==> src/rtl/cam_lvds_pattern_tx.sv <==
// cam_lvds_pattern_tx: test-pattern source for the 5-channel x8 camera LVDS link.
// Emits one 40-bit word per enabled cycle, txd[8n+7:8n] = channel n, channel 4 = sync,
// in the same layout the camera deserializer presents.
// Optional feature: define CAM_TX_CRC_EN to insert a per-line CRC-8 word after each EOL.
// Ports:
//   c          word clock
//   rst        synchronous reset, active-high
//   ce         word enable; low holds all state and outputs
//   start      begin a frame (accepted only in IDLE with ce=1)
//   cont       restart after the frame end without a new start
//   mode       0/3 ramp, 1 constant, 2 frame-count fill
//   const_val  pixel value for mode 1
//   cols/rows  IMG words per line / lines per frame (0 is taken as 1)
//   hblank     BL cycles after each line, vblank BL cycles after the last line
//   txd        {sync, lane3, lane2, lane1, lane0}
//   busy       high from start acceptance to the last frame cycle
//   frame_done one-cycle pulse on the last frame cycle
//   frame_cnt  completed frames, wraps at 2^16
module cam_lvds_pattern_tx #(
  parameter int unsigned CW    = 12,
  parameter int unsigned RW    = 12,
  parameter int unsigned BW    = 16,
  parameter logic [7:0]  TRAIN = 8'h3A
) (
  input  logic          c,
  input  logic          rst,
  input  logic          ce,
  input  logic          start,
  input  logic          cont,
  input  logic [1:0]    mode,
  input  logic [7:0]    const_val,
  input  logic [CW-1:0] cols,
  input  logic [RW-1:0] rows,
  input  logic [BW-1:0] hblank,
  input  logic [BW-1:0] vblank,
  output logic [39:0]   txd,
  output logic          busy,
  output logic          frame_done,
  output logic [15:0]   frame_cnt
);

  localparam int unsigned FCW = 16;
  localparam logic [7:0] SC_FS  = 8'hAA;
  localparam logic [7:0] SC_LS  = 8'h2A;
  localparam logic [7:0] SC_IMG = 8'h35;
  localparam logic [7:0] SC_LE  = 8'h12;
  localparam logic [7:0] SC_FE  = 8'h4A;
  localparam logic [7:0] SC_BL  = 8'h15;
  localparam logic [31:0] TRAIN4 = {4{TRAIN}};

`ifdef CAM_TX_CRC_EN
  localparam logic [7:0] SC_CRC = 8'h55;
  typedef enum logic [2:0] {S_IDLE, S_SOL, S_IMG, S_EOL, S_CRC, S_HBL, S_VBL} state_t;
`else
  typedef enum logic [2:0] {S_IDLE, S_SOL, S_IMG, S_EOL, S_HBL, S_VBL} state_t;
`endif

  // state is the cycle currently shown on txd; every register loads its next value on ce
  state_t        state, nxt_state;
  logic [RW-1:0] row, nxt_row, rows_l;
  logic [CW-1:0] col, nxt_col, cols_l;
  logic [BW-1:0] bcnt, nxt_bcnt, hblank_l, vblank_l;
  logic [1:0]    mode_l;
  logic [7:0]    const_l;
  logic [39:0]   nxt_txd;
  logic [31:0]   nxt_pix;
  logic          nxt_busy, nxt_fd, latch, last_row;
  logic          line_end, blank_end, frame_end;
`ifdef CAM_TX_CRC_EN
  logic [31:0]   crc_q, nxt_crc;
`endif

  // Pixel word for line r, word column w
  function automatic logic [31:0] pix_word(input logic [1:0] m, input logic [RW-1:0] r,
                                           input logic [CW-1:0] w, input logic [7:0] cv,
                                           input logic [7:0] fc);
    logic [31:0] p;
    p = '0;
    for (int k = 0; k < 4; k++) begin
      case (m)
        2'd1:    p[8*k +: 8] = cv;
        2'd2:    p[8*k +: 8] = fc;
        default: p[8*k +: 8] = 8'(8'(w) * 8'd4 + 8'(k) + 8'(r));
      endcase
    end
    return p;
  endfunction

`ifdef CAM_TX_CRC_EN
  // CRC-8, poly 0x07, MSB-first, one byte
  function automatic logic [7:0] crc8(input logic [7:0] cin, input logic [7:0] d);
    logic [7:0] x;
    x = cin ^ d;
    for (int i = 0; i < 8; i++) x = x[7] ? ((x << 1) ^ 8'h07) : (x << 1);
    return x;
  endfunction
`endif

  assign last_row = (row == rows_l - RW'(1));

  // Next state, counters and next output word
  always_comb begin
    nxt_state = state;
    nxt_row   = row;
    nxt_col   = col;
    nxt_bcnt  = bcnt;
    nxt_busy  = busy;
    latch     = 1'b0;
    line_end  = 1'b0;
    blank_end = 1'b0;
    frame_end = 1'b0;
    case (state)
      S_IDLE: if (start) begin
        latch     = 1'b1;
        nxt_state = S_SOL;
        nxt_row   = '0;
        nxt_busy  = 1'b1;
      end
      S_SOL: begin
        nxt_state = S_IMG;
        nxt_col   = '0;
      end
      S_IMG: if (col == cols_l - CW'(1)) nxt_state = S_EOL;
             else nxt_col = col + CW'(1);
`ifdef CAM_TX_CRC_EN
      S_EOL: nxt_state = S_CRC;
      S_CRC: line_end = 1'b1;
`else
      S_EOL: line_end = 1'b1;
`endif
      S_HBL: if (bcnt == hblank_l) blank_end = 1'b1;
             else nxt_bcnt = bcnt + BW'(1);
      S_VBL: if (bcnt == vblank_l) frame_end = 1'b1;
             else nxt_bcnt = bcnt + BW'(1);
      default: nxt_state = S_IDLE;
    endcase
    // zero-length blanking periods fall straight through to the following step
    if (line_end) begin
      if (hblank_l != '0) begin
        nxt_state = S_HBL;
        nxt_bcnt  = BW'(1);
      end else blank_end = 1'b1;
    end
    if (blank_end) begin
      if (!last_row) begin
        nxt_state = S_SOL;
        nxt_row   = row + RW'(1);
      end else if (vblank_l != '0) begin
        nxt_state = S_VBL;
        nxt_bcnt  = BW'(1);
      end else frame_end = 1'b1;
    end
    if (frame_end) begin
      if (cont) begin
        latch     = 1'b1;
        nxt_state = S_SOL;
        nxt_row   = '0;
      end else begin
        nxt_state = S_IDLE;
        nxt_busy  = 1'b0;
      end
    end

    nxt_pix = pix_word(mode_l, row, nxt_col, const_l, frame_cnt[7:0]);
    nxt_fd  = 1'b0;
    nxt_txd = {SC_BL, TRAIN4};
    // frame_done marks the cycle being entered when it is the frame's last one
    case (nxt_state)
      S_SOL: nxt_txd = {(nxt_row == '0) ? SC_FS : SC_LS, TRAIN4};
      S_IMG: nxt_txd = {SC_IMG, nxt_pix};
      S_EOL: begin
        nxt_txd = {last_row ? SC_FE : SC_LE, TRAIN4};
`ifndef CAM_TX_CRC_EN
        nxt_fd  = last_row && (hblank_l == '0) && (vblank_l == '0);
`endif
      end
`ifdef CAM_TX_CRC_EN
      S_CRC: begin
        nxt_txd = {SC_CRC, crc_q};
        nxt_fd  = last_row && (hblank_l == '0) && (vblank_l == '0);
      end
`endif
      S_HBL: nxt_fd = last_row && (vblank_l == '0) && (nxt_bcnt == hblank_l);
      S_VBL: nxt_fd = (nxt_bcnt == vblank_l);
      default: ;
    endcase

`ifdef CAM_TX_CRC_EN
    // per-lane CRC over the IMG bytes of the current line
    nxt_crc = crc_q;
    if (nxt_state == S_SOL) nxt_crc = '0;
    else if (nxt_state == S_IMG)
      for (int k = 0; k < 4; k++) nxt_crc[8*k +: 8] = crc8(crc_q[8*k +: 8], nxt_pix[8*k +: 8]);
`endif
  end

  // State, configuration and output registers
  always_ff @(posedge c) begin
    if (rst) begin
      state      <= S_IDLE;
      row        <= '0;
      col        <= '0;
      bcnt       <= '0;
      rows_l     <= RW'(1);
      cols_l     <= CW'(1);
      hblank_l   <= '0;
      vblank_l   <= '0;
      mode_l     <= '0;
      const_l    <= '0;
      txd        <= {SC_BL, TRAIN4};
      busy       <= 1'b0;
      frame_done <= 1'b0;
      frame_cnt  <= '0;
`ifdef CAM_TX_CRC_EN
      crc_q      <= '0;
`endif
    end else if (ce) begin
      state      <= nxt_state;
      row        <= nxt_row;
      col        <= nxt_col;
      bcnt       <= nxt_bcnt;
      txd        <= nxt_txd;
      busy       <= nxt_busy;
      frame_done <= nxt_fd;
      frame_cnt  <= frame_cnt + FCW'(nxt_fd);
`ifdef CAM_TX_CRC_EN
      crc_q      <= nxt_crc;
`endif
      if (latch) begin
        cols_l   <= (cols == '0) ? CW'(1) : cols;
        rows_l   <= (rows == '0) ? RW'(1) : rows;
        hblank_l <= hblank;
        vblank_l <= vblank;
        mode_l   <= mode;
        const_l  <= const_val;
      end
    end
  end

endmodule

==> config.mk <==
export PLATFORM = asap7
export DESIGN_NAME = cam_lvds_pattern_tx
export DESIGN_NICKNAME = d
export VERILOG_FILES = /design/src/rtl/cam_lvds_pattern_tx.sv
export SDC_FILE = /design/constraint.sdc
export NUM_CORES = 1
export LEC_CHECK = 0
export ABC_AREA = 1
export BUFFER_PORTS_ARGS = -buffer_cell BUFx3_ASAP7_75t_R
export CORE_AREA = 1 1 22.2 22.4
export CORNER = WC
export DETAILED_ROUTE_END_ITERATION = 8
export DIE_AREA = 0 0 23.2 23.4
export MAX_ROUTING_LAYER = M5
export PLACE_DENSITY = 0.67
export SETUP_SLACK_MARGIN = 5.0
export SYNTH_ARGS = -nofsm -noshare
export SYNTH_HDL_FRONTEND = slang
export SYNTH_SLANG_ARGS = --single-unit
==> constraint.sdc <==
# times in ps, capacitances in fF
create_clock -name c -period 880 [get_ports c]
set_input_delay 176 -clock c [delete_from_list [all_inputs] [get_ports c]]
set_output_delay 176 -clock c [all_outputs]
set_load 10 [all_outputs]
==> results of run 1 <==
==> worst max-delay path, stage by stage, from the launching register on <==
cell,delay (ps)
DFFHQNx2,121
XOR2x2,64
NOR2x1,17
NAND2x1,28
NOR2x1,33
AOI21x1,47
OAI21x1,47
INVx2,34
NAND2x1,20
NAND2x1,30
OAI21x1,39
INVx1,49
NAND2x1,24
NAND2x1,25
NOR2x1,22
NAND2x1,21
NOR3x1,29
NAND3x1,41
AOI21x1,41
INVx1,35
OAI21x1,21
NAND2x1,22
NOR2x1,24
==> metrics by stage <==
stage               power, mW  utilization [%]
floorplan               0.370                -
global placement        0.394             47.2
detailed placement      0.395             47.2
CTS                     0.563             48.7
global route            0.585             49.6
finish                  0.566             49.6
==> final cells by class <==
| class | count | area (um2) |
|---|---|---|
| clock buffer | 25 | 5.18 |
| clock inverter | 6 | 1.01 |
| fill | 2389 | 224 |
| inverter | 220 | 9.75 |
| multi-input combinational | 1195 | 132 |
| sequential | 164 | 48.0 |
| tap | 156 | 4.55 |
| timing repair buffer | 260 | 21.3 |
==> layer usage <==
layer | GRT usage (%) | wire length [um] | share of wire (%) | vias to the layer above
M3 | 20.6 | 2280 | 50 | 706
M4 | 2.83 | 363 | 8.0 | 117
M1 | - | - | - | 5815
M5 | 2.32 | 110 | 2.4 | 0
M7 | - | 0 | 0 | -
M2 | 23.3 | 1780 | 39 | 7817
M6 | - | 0 | 0 | 0
==> cells in the final DEF (no fill, tap or decap), types with 5 or more instances in the layout <==
master	instances
OA21x2	138
BUFx2	122
AND3x1	37
OR3x1	16
OAI21x1	102
AND4x1	30
AOI21x1	86
AO221x1	5
OR4x1	5
NOR2x1	173
BUFx3	134
NOR2x2	9
DFFHQNx2	9
NAND2x1	184
OA211x2	35
INVx1	214
NOR3x1	22
OR2x2	5
AND2x2	57
AOI22x1	5
AO32x1	5
NAND3x1	45
XNOR2x2	37
DFFHQNx1	155
XOR2x2	94
BUFx6f	5
BUFx10	16
NAND2x2	9
AO22x1	7
AO21x1	69
==> cell families after synthesis <==
group                      synth area share, %
and+or+nand+nor                           29.7
AOI/OAI and AO/OA                         25.0
buffers and inverters                     10.1
DFF                                       24.0
xor gates and xnor gates                  10.7
adders and majority gates                0.542
==> sequential cells by signal, indices dropped and copies added, names as in the netlist, 2 cells and up <==
register   cells
cols_l        12
bcnt          16
mode_l         2
txd           37
const_l        8
frame_cnt     16
rows_l        12
row           12
state          3
hblank_l      16
vblank_l      16
col           12
==> how the worst max path moves through the flow <==
stage | start | depth (start not counted) | to
floorplan | rows_l[2]$_SDFFE_PP0P_ | 21 | frame_cnt[9]$_SDFFE_PP0P_
global placement | rows_l[3]$_SDFFE_PP0P_ | 20 | frame_cnt[9]$_SDFFE_PP0P_
detailed placement | rows_l[3]$_SDFFE_PP0P_ | 20 | frame_cnt[9]$_SDFFE_PP0P_
CTS | rows_l[1]$_SDFFE_PP0P_ | 21 | frame_cnt[7]$_SDFFE_PP0P_
global route | rows_l[1]$_SDFFE_PP0P_ | 22 | frame_cnt[5]$_SDFFE_PP0P_
finish | vblank_l[13]$_SDFFE_PP0P_ | 22 | frame_cnt[12]$_SDFFE_PP0P_
==> where the power goes <==
part           switching (mW)  internal, mW
combinational           0.104        0.0900
clock                  0.0705        0.0996
sequential             0.0119         0.187
==> repair_timing <==
| item | CTS | global route |
|---|---|---|
| setup buffers | 3 | 48 |
| gates cloned | 0 | 0 |
| endpoints found under the setup margin | 6 | 23 |
| gates resized for setup | 2 | 19 |
| pin swaps | 1 | 17 |
==> results.sh, run 1 <==
export IMPL_place_area_um2=210
export IMPL_ys_seq_area_share_pct=24.0
export IMPL_synth_common_cells="219 x INVx1, 188 x NAND2x1, 174 x NOR2x1"
export IMPL_drt_pre_antenna_iters=4
export IMPL_vdd_drop_max_v=0.00113
export IMPL_layout_nets=1933
export IMPL_via_per_inst=7.13
export IMPL_grt_pass1_vias=13000
export IMPL_hold_path_end="txd[35]$_SDFFE_PP0P_"
export IMPL_grtUsageTotal_pct=13.1
export IMPL_fin_tns_setup_ps=0
export IMPL_port_buffers=128
export IMPL_hold_depth=2
export IMPL_drive_above_1_share_pct=37.2
export IMPL_worst_pin_slew_ps=230
export IMPL_numCtsBuffers=17
export IMPL_finalCriticalPeriod_ps=849
export IMPL_grt_pass1_wl_um=6950
export IMPL_cp_arrival_ps=975
export IMPL_synth_area_um2=199
export IMPL_powerDensity_mw_per_mm2=2560
export IMPL_initial_core_util_pct=44.6
export IMPL_instances_no_fill=2026
export IMPL_synthCells=1714
export IMPL_final_max_slew_viol_count=0
export IMPL_fin_crit_sh_pct=96.5
export IMPL_maxCapViolCount=0
export IMPL_status="complete, no violations"
export IMPL_rows=78
export IMPL_synth_area_per_cell_um2=0.116
export IMPL_fmax_ghz=1.18
export IMPL_fin_area_um2=221
export IMPL_synthMostInstantiatedCell="INVx1"
export IMPL_htreeDepth=4
export IMPL_placedCellCount=1944
export IMPL_area_growth_pct=11.3
export IMPL_synthFlopType="DFFHQNx1"
export IMPL_vias=14500
export IMPL_hp_start="rst"
export IMPL_pre_cts_ws_ps=1.70
export IMPL_maxSlewHeadroom_pct=28.0
export IMPL_r2r_end="frame_cnt[12]$_SDFFE_PP0P_"
export IMPL_syn_nets=1789
export IMPL_hold_slack_ps=80.0
export IMPL_clk_path_buf_depth=2
export IMPL_cts_hold_fix_buffers=0
export IMPL_finClkSkew_ps=7.93
export IMPL_diodes=0
export IMPL_hpwl_um=3640
export IMPL_antenna_left=0
export IMPL_synthArstFlopShare_pct=0
export IMPL_chipHeight_um=23.4
export IMPL_crit_path_end_kind="flip-flop"
export IMPL_clock_latency_ps=136
export IMPL_place_congestion=0.647
export IMPL_die_w_um=23.2
export IMPL_cts_clk_slew_worst_paths_ps=26
export IMPL_wire_per_inst_um=2.24
export IMPL_cp_max_fo=6
export IMPL_root_buffer="BUFx4"
export IMPL_boundaryPins=129
export IMPL_p_leak_nw=2780
export IMPL_layout_setup_ws_ps=31.0
export IMPL_hold_violations=0
export IMPL_wl_um=4530
export IMPL_r2r_start="vblank_l[13]$_SDFFE_PP0P_"
export IMPL_finalSetupViolCount=0
export IMPL_route_detailed_drc=0
export IMPL_core_area_um2=446
export IMPL_reg2reg_depth=22
export IMPL_rsz0062_at_grt="yes"
export IMPL_synth_top_area_cell="DFFHQNx1"
export IMPL_ys_warn_count=1
export IMPL_ys_ff_latch=164
export IMPL_regToRegSetupSlack_ps=31
export IMPL_cts_sinks=164
export IMPL_crit_type="reg -> reg"
export IMPL_min_path_type="in -> reg"
export IMPL_worstPathRequired_ps=1006
export IMPL_grt_max_degree=72
export IMPL_overflow=0
export IMPL_die_area_um2=543
export IMPL_synthTopCellsByArea="DFFHQNx1 24%, NAND2x1 8.3%, NOR2x1 7.7%"
export IMPL_drt_iter0_drc=209
export IMPL_synth_cell_type_count=37
export IMPL_start_kind="flip-flop"
export IMPL_cts_tree="done"
export IMPL_synth_top_area_share_pct=24.0
(Power assumes the default switching activity.)
==> inputs of run 2 (changes only) <==
--- a/config.mk
+++ b/config.mk
@@ -7,10 +7,10 @@
 export LEC_CHECK = 0
 export ABC_AREA = 1
 export BUFFER_PORTS_ARGS = -buffer_cell BUFx3_ASAP7_75t_R
-export CORE_AREA = 1 1 22.2 22.4
+export CORE_AREA = 0.8 0.8 22 22.2
 export CORNER = WC
 export DETAILED_ROUTE_END_ITERATION = 8
-export DIE_AREA = 0 0 23.2 23.4
+export DIE_AREA = 0 0 22.8 23
 export MAX_ROUTING_LAYER = M5
 export PLACE_DENSITY = 0.67
 export SETUP_SLACK_MARGIN = 5.0
==> run 2 against run 1 <==
Effect of this change: critical path depth decreased by 1; hold slack better by 14 ps; power grew 5.0%; largest power group unchanged; cell count down 0.44%; core utilization decreased by 0.25 points; critical endpoint is now frame_cnt[9]$_SDFFE_PP0P_.
==> results.sh, run 2 (synthesis gave the netlist of run 1 again) <==
export IMPL_status="complete, no violations"
export IMPL_pre_cts_ws_ps=1.12
export IMPL_fin_tns_setup_ps=0
export IMPL_root_buffer="BUFx8"
export IMPL_overflow=0
export IMPL_rsz0062_at_grt="yes"
export IMPL_hold_path_end="frame_cnt[9]$_SDFFE_PP0P_"
export IMPL_largest_reg_flops=37
export IMPL_cpLargestDelayFamily="simple AND/OR/NAND/NOR gates"
export IMPL_grt_pass1_vias=13200
export IMPL_start_kind="flip-flop"
export IMPL_r2r_end="frame_cnt[9]$_SDFFE_PP0P_"
export IMPL_min_path_type="reg -> reg"
export IMPL_boundaryPins=129
export IMPL_numCtsBuffers=17
export IMPL_maxSlewHeadroom_pct=30.2
export IMPL_slowest_stage="DFFHQNx1"
export IMPL_worst_pin_slew_ps=223
export IMPL_reg2reg_depth=21
export IMPL_place_area_um2=211
export IMPL_grt_max_degree=49
export IMPL_drive_above_1_share_pct=36.7
export IMPL_fin_area_um2=223
export IMPL_place_congestion=0.695
export IMPL_initial_core_util_pct=44.1
export IMPL_route_detailed_drc=0
export IMPL_cts_clk_slew_worst_paths_ps=21
export IMPL_final_max_slew_viol_count=0
export IMPL_grtUsageTotal_pct=13.6
export IMPL_fin_crit_sh_pct=98.8
export IMPL_wl_um=4560
export IMPL_drt_pre_antenna_iters=4
export IMPL_clk_path_buf_depth=2
export IMPL_layout_nets=1922
export IMPL_cts_sinks=164
export IMPL_layout_setup_ws_ps=10.2
export IMPL_area_growth_pct=12.1
export IMPL_clock_latency_ps=121
export IMPL_wire_per_inst_um=2.26
export IMPL_finClkSkew_ps=11.2
export IMPL_cp_buffers_inverters=3
export IMPL_postLayoutCoreUtil_pct=49.4
export IMPL_regToRegSetupSlack_ps=10
export IMPL_slowest_delay_ps=99
export IMPL_antenna_left=0
export IMPL_drt_iter0_drc=251
export IMPL_rows=79
export IMPL_diodes=0
export IMPL_mostFrequentLayoutCells="214 x INVx1, 182 x NAND2x1, 171 x NOR2x1"
export IMPL_cts_tree="done"
export IMPL_chipHeight_um=23
export IMPL_port_buffers=128
export IMPL_finalCriticalPeriod_ps=870
export IMPL_vias=14400
export IMPL_hold_depth=1
export IMPL_powerDensity_mw_per_mm2=2670
export IMPL_hpwl_um=3670
export IMPL_hp_start="frame_cnt[9]$_SDFFE_PP0P_"
export IMPL_largest_register="txd"
export IMPL_hold_violations=0
export IMPL_p_leak_nw=2810
export IMPL_r2r_start="rows_l[3]$_SDFFE_PP0P_"
export IMPL_fmax_ghz=1.15
export IMPL_die_w_um=22.8
export IMPL_vdd_drop_max_v=0.00196
export IMPL_cp_arrival_ps=964
export IMPL_path_cells="NAND2x2 -> BUFx3 -> BUFx6f -> NOR3x2 -> NOR2x1 -> NOR2x1 -> NOR3x1 -> NAND3x1 -> OAI21x1 -> BUFx6f -> AOI21x1 -> XOR2x2 -> NAND2x1 -> NOR2x1 -> NAND2x1 -> NOR3x1 -> OAI21x1 -> NOR2x2 -> NAND2x1 -> OAI21x1 -> AOI21x1"
export IMPL_maxCapViolCount=0
export IMPL_via_per_inst=7.13
export IMPL_finalSetupViolCount=0
export IMPL_hold_slack_ps=94.2
export IMPL_final_common_cell="INVx1"
export IMPL_htreeDepth=4
export IMPL_die_area_um2=524
export IMPL_crit_path_end_kind="flip-flop"
export IMPL_worstPathRequired_ps=974
export IMPL_cp_max_fo=6
export IMPL_grt_pass1_wl_um=6950
export IMPL_core_area_um2=452
export IMPL_crit_type="reg -> reg"
==> run 2: changes by cell type in the layout (fill, tap and decap cells not counted), sizes merged <==
cell     before  now
CKINVDC       2    5
BUF         285  267
INV         224  228
==> run 2: layout make-up <==
cell class | count | area, um2
Tap cell | 158 | 4.61
Multi-Input combinational cell | 1195 | 132
Fill cell | 2360 | 228
Sequential cell | 164 | 47.8
Clock buffer | 18 | 5.42
Clock inverter | 13 | 2.43
Inverter | 220 | 9.75
Timing Repair Buffer | 249 | 20.9
==> run 2: metal layers <==
metal,wire [um],up-vias,global-route usage [%]
M2,1780,7824,23.1
M7,0,-,-
M3,2320,661,22.0
M6,0,0,-
M1,-,5790,-
M5,98,0,2.40
M4,359,101,3.10
==> run 2: worst max path at each step <==
| stage | to | start | cells after the start |
|---|---|---|---|
| final | frame_cnt[9]$_SDFFE_PP0P_ | rows_l[3]$_SDFFE_PP0P_ | 21 |
| after global routing | frame_cnt[9]$_SDFFE_PP0P_ | rows_l[3]$_SDFFE_PP0P_ | 21 |
| after CTS | frame_cnt[5]$_SDFFE_PP0P_ | rows_l[4]$_SDFFE_PP0P_ | 21 |
| after detailed placement | frame_cnt[9]$_SDFFE_PP0P_ | rows_l[3]$_SDFFE_PP0P_ | 20 |
| after global placement | frame_cnt[9]$_SDFFE_PP0P_ | rows_l[3]$_SDFFE_PP0P_ | 20 |
| after floorplan | frame_cnt[9]$_SDFFE_PP0P_ | rows_l[2]$_SDFFE_PP0P_ | 21 |
==> run 2: repair_timing <==
| action | CTS | global route |
|---|---|---|
| pin swaps | 3 | 34 |
| gates cloned | 0 | 1 |
| setup endpoints to repair | 8 | 26 |
| resized for setup | 1 | 23 |
| setup buffers | 2 | 34 |
| hold buffers | 0 | 0 |
==> run 2: stage by stage <==
stage | total power, mW | std cells
final | 0.594 | 2017
after floorplan | 0.370 | 1714
after CTS | 0.592 | 1982
after global routing | 0.613 | 2017
after detailed placement | 0.395 | 1949
after global placement | 0.394 | 1949
==> run 2: where the power goes <==
part | internal (mW) | switching [mW]
clock network | 0.112 | 0.0860
registers | 0.188 | 0.0113
logic | 0.0901 | 0.105
total | 0.389 | 0.202
==> inputs of run 3 (changes only) <==
--- a/config.mk
+++ b/config.mk
@@ -5,12 +5,12 @@
 export SDC_FILE = /design/constraint.sdc
 export NUM_CORES = 1
 export LEC_CHECK = 0
-export ABC_AREA = 1
 export BUFFER_PORTS_ARGS = -buffer_cell BUFx3_ASAP7_75t_R
-export CORE_AREA = 0.8 0.8 22 22.2
+export CAP_MARGIN = 10
+export CORE_AREA = 0.8 0.8 20.9 21.1
 export CORNER = WC
 export DETAILED_ROUTE_END_ITERATION = 8
-export DIE_AREA = 0 0 22.8 23
+export DIE_AREA = 0 0 21.7 21.9
 export MAX_ROUTING_LAYER = M5
 export PLACE_DENSITY = 0.67
 export SETUP_SLACK_MARGIN = 5.0
==> run 3 against run 2 <==
Effect of this change: core utilization rose by 0.84 points; critical path depth fell by 6; highest routed layer unchanged; power fell by 16%; flip-flop and latch count is the same; cell count is 9.1% lower; non-clock buffer count rose by 115; the run now ends with setup timing unresolved; routed wire length fell by 0.11%; clock power is 17% lower; largest cell class unchanged; die area is 9.4% lower.
==> results.sh, run 3 <==
export IMPL_ys_warn_count=1
export IMPL_fin_crit_sh_pct=109
export IMPL_fin_tns_setup_ps=-979
export IMPL_synthTopCellsByArea="DFFHQNx1 27%, OA211x2 8.1%, BUFx2 6.8%"
export IMPL_fillers=2158
export IMPL_fmax_ghz=1.05
export IMPL_grt_max_degree=85
export IMPL_maxCapViolCount=0
export IMPL_port_buffers=128
export IMPL_synth_top_area_cell="DFFHQNx1"
export IMPL_p_total_mw=0.497
export IMPL_boundaryPins=129
export IMPL_wl_um=4550
export IMPL_antenna_left=0
export IMPL_finClkSkew_ps=9.93
export IMPL_synth_area_um2=178
export IMPL_synth_area_per_cell_um2=0.121
export IMPL_largest_register="txd"
export IMPL_powerDensity_mw_per_mm2=2430
export IMPL_start_kind="flip-flop"
export IMPL_hpwl_um=3500
export IMPL_drive_above_1_share_pct=47.8
export IMPL_wire_per_inst_um=2.48
export IMPL_maxSlewHeadroom_pct=2.98
export IMPL_grtUsageTotal_pct=15.0
export IMPL_status="finished, violations left"
export IMPL_layout_nets=1746
export IMPL_fin_area_um2=204
export IMPL_grt_pass1_vias=13000
export IMPL_worstPathRequired_ps=990
export IMPL_ys_ff_latch=164
export IMPL_instances_no_fill=1833
export IMPL_clk_path_buf_depth=2
export IMPL_rsz0062_at_grt="yes"
export IMPL_finalSetupViolCount=17
export IMPL_final_common_cell="BUFx2"
export IMPL_synthMostInstantiatedCell="BUFx2"
export IMPL_via_per_inst=7.73
export IMPL_cts_sinks=164
export IMPL_chipHeight_um=21.9
export IMPL_cp_arrival_ps=1066
export IMPL_cp_max_fo=6
export IMPL_pre_cts_ws_ps=-83.9
export IMPL_finalCriticalPeriod_ps=957
export IMPL_synth_cell_type_count=49
export IMPL_die_area_um2=475
export IMPL_mostFrequentLayoutCells="187 x BUFx2, 164 x DFFHQNx1, 157 x BUFx3"
export IMPL_placedCellCount=1784
export IMPL_cts_clk_slew_worst_paths_ps=26
export IMPL_area_growth_pct=14.7
export IMPL_syn_nets=1548
export IMPL_crit_type="reg -> reg"
export IMPL_initial_core_util_pct=43.8
export IMPL_final_max_slew_viol_count=0
export IMPL_cts_tree="done"
export IMPL_die_w_um=21.7
export IMPL_worst_pin_slew_ps=310
export IMPL_drt_iter0_drc=279
export IMPL_htreeDepth=4
export IMPL_overflow=0
export IMPL_place_area_um2=197
export IMPL_largest_reg_flops=37
export IMPL_rows=75
export IMPL_synthArstFlopShare_pct=0
export IMPL_root_buffer="BUFx4"
export IMPL_crit_path_end_kind="flip-flop"
export IMPL_violations="setup timing"
export IMPL_synth_common_cells="167 x BUFx2, 164 x DFFHQNx1, 130 x INVx1"
export IMPL_ys_seq_area_share_pct=26.8
export IMPL_min_path_type="reg -> reg"
export IMPL_clock_latency_ps=135
export IMPL_route_detailed_drc=0
export IMPL_diodes=0
export IMPL_postLayoutCoreUtil_pct=50.2
export IMPL_core_area_um2=407
export IMPL_vdd_drop_max_v=0.00136
export IMPL_drt_pre_antenna_iters=4
export IMPL_synthCells=1473
export IMPL_vias=14200
export IMPL_grt_pass1_wl_um=6910
export IMPL_cts_hold_fix_buffers=0
export IMPL_numCtsBuffers=17
export IMPL_p_leak_nw=2890
export IMPL_hold_slack_ps=77.7
export IMPL_synthFlopType="DFFHQNx1"
export IMPL_synth_top_area_share_pct=26.8
export IMPL_hold_violations=0
export IMPL_layout_setup_ws_ps=-76.7
export IMPL_place_congestion=0.659
-- run 3: cell count changes after synthesis, moves of 18 or more --
cell and change:
OA21x2 -78, OA211x2 +89, OR3x1 +48, XNOR2x2 +18, INVx1 -89, OR4x1 +35, BUFx2 +56, NAND2x1 -82
NAND3x1 -39, OAI21x1 -53, XOR2x2 -42, AOI21x1 -68, NOR2x1 -109
-- run 3: critical path, stage by stage (launching register included) --
cell,delay [ps]
DFFHQNx1,96
XOR2x1,47
OR4x1,59
OR5x1,95
BUFx3,51
OR2x2,38
AO221x1,51
AND2x2,39
OR5x1,73
OA211x2,60
OR5x1,60
OA33x2,74
BUFx3,37
AO21x2,50
OR5x1,79
OAI21x1,16
-- run 3: power breakdown --
part | leakage (nW) | internal (mW) | switching (mW)
sequential | 446 | 0.186 | 0.00678
combinational | 2330 | 0.0692 | 0.0688
clock | 112 | 0.0945 | 0.0694
total | 2890 | 0.349 | 0.145
-- run 3: final timing paths --
kind | from | endpoint | slack [ps] | cells past startpoint
max | bcnt[0]$_SDFFE_PP0P_ | frame_cnt[11]$_SDFFE_PP0P_ | -77 | 15
min | txd[21]$_SDFFE_PP1P_ | txd[21]$_SDFFE_PP1P_ | 78 | 1
max reg2reg | bcnt[0]$_SDFFE_PP0P_ | frame_cnt[11]$_SDFFE_PP0P_ | -77 | 15
min reg2reg | txd[21]$_SDFFE_PP1P_ | txd[21]$_SDFFE_PP1P_ | 78 | 1
-- run 3: final cells by class --
cell class	instances	area (um2)	share of cell area, %
multi-input combinational	993	111	54.1
sequential	164	47.8	23.4
timing repair buffer	364	30.3	14.8
inverter	131	5.79	2.83
clock buffer	23	4.84	2.37
tap	150	4.37	2.14
clock inverter	8	0.714	0.350
-- run 3: routing by layer --
metal | global-route usage [%] | vias to the layer above | routed length (um)
M1 | - | 5472 | -
M2 | 25.2 | 7787 | 1680
M3 | 24.5 | 787 | 2340
M4 | 3.39 | 132 | 402
M5 | 2.84 | 0 | 127
M6 | - | 0 | 0
M7 | - | - | 0
-- run 3: repair_timing --
action / in CTS / in global routing
setup buffers: 6 / 10
hold endpoints to repair: 0 / 0
pin swaps: 18 / 23
cloned: 2 / 0
setup endpoints to repair: 17 / 26
gates resized for setup: 9 / 18
-- run 3: cells by family after synthesis --
logic type | share of synthesized area (%)
compound gates | 25.8
xor+xnor | 9.83
fa+ha+maj | 0.605
flops | 26.8
buf+inv | 11.6
simple gates | 25.4
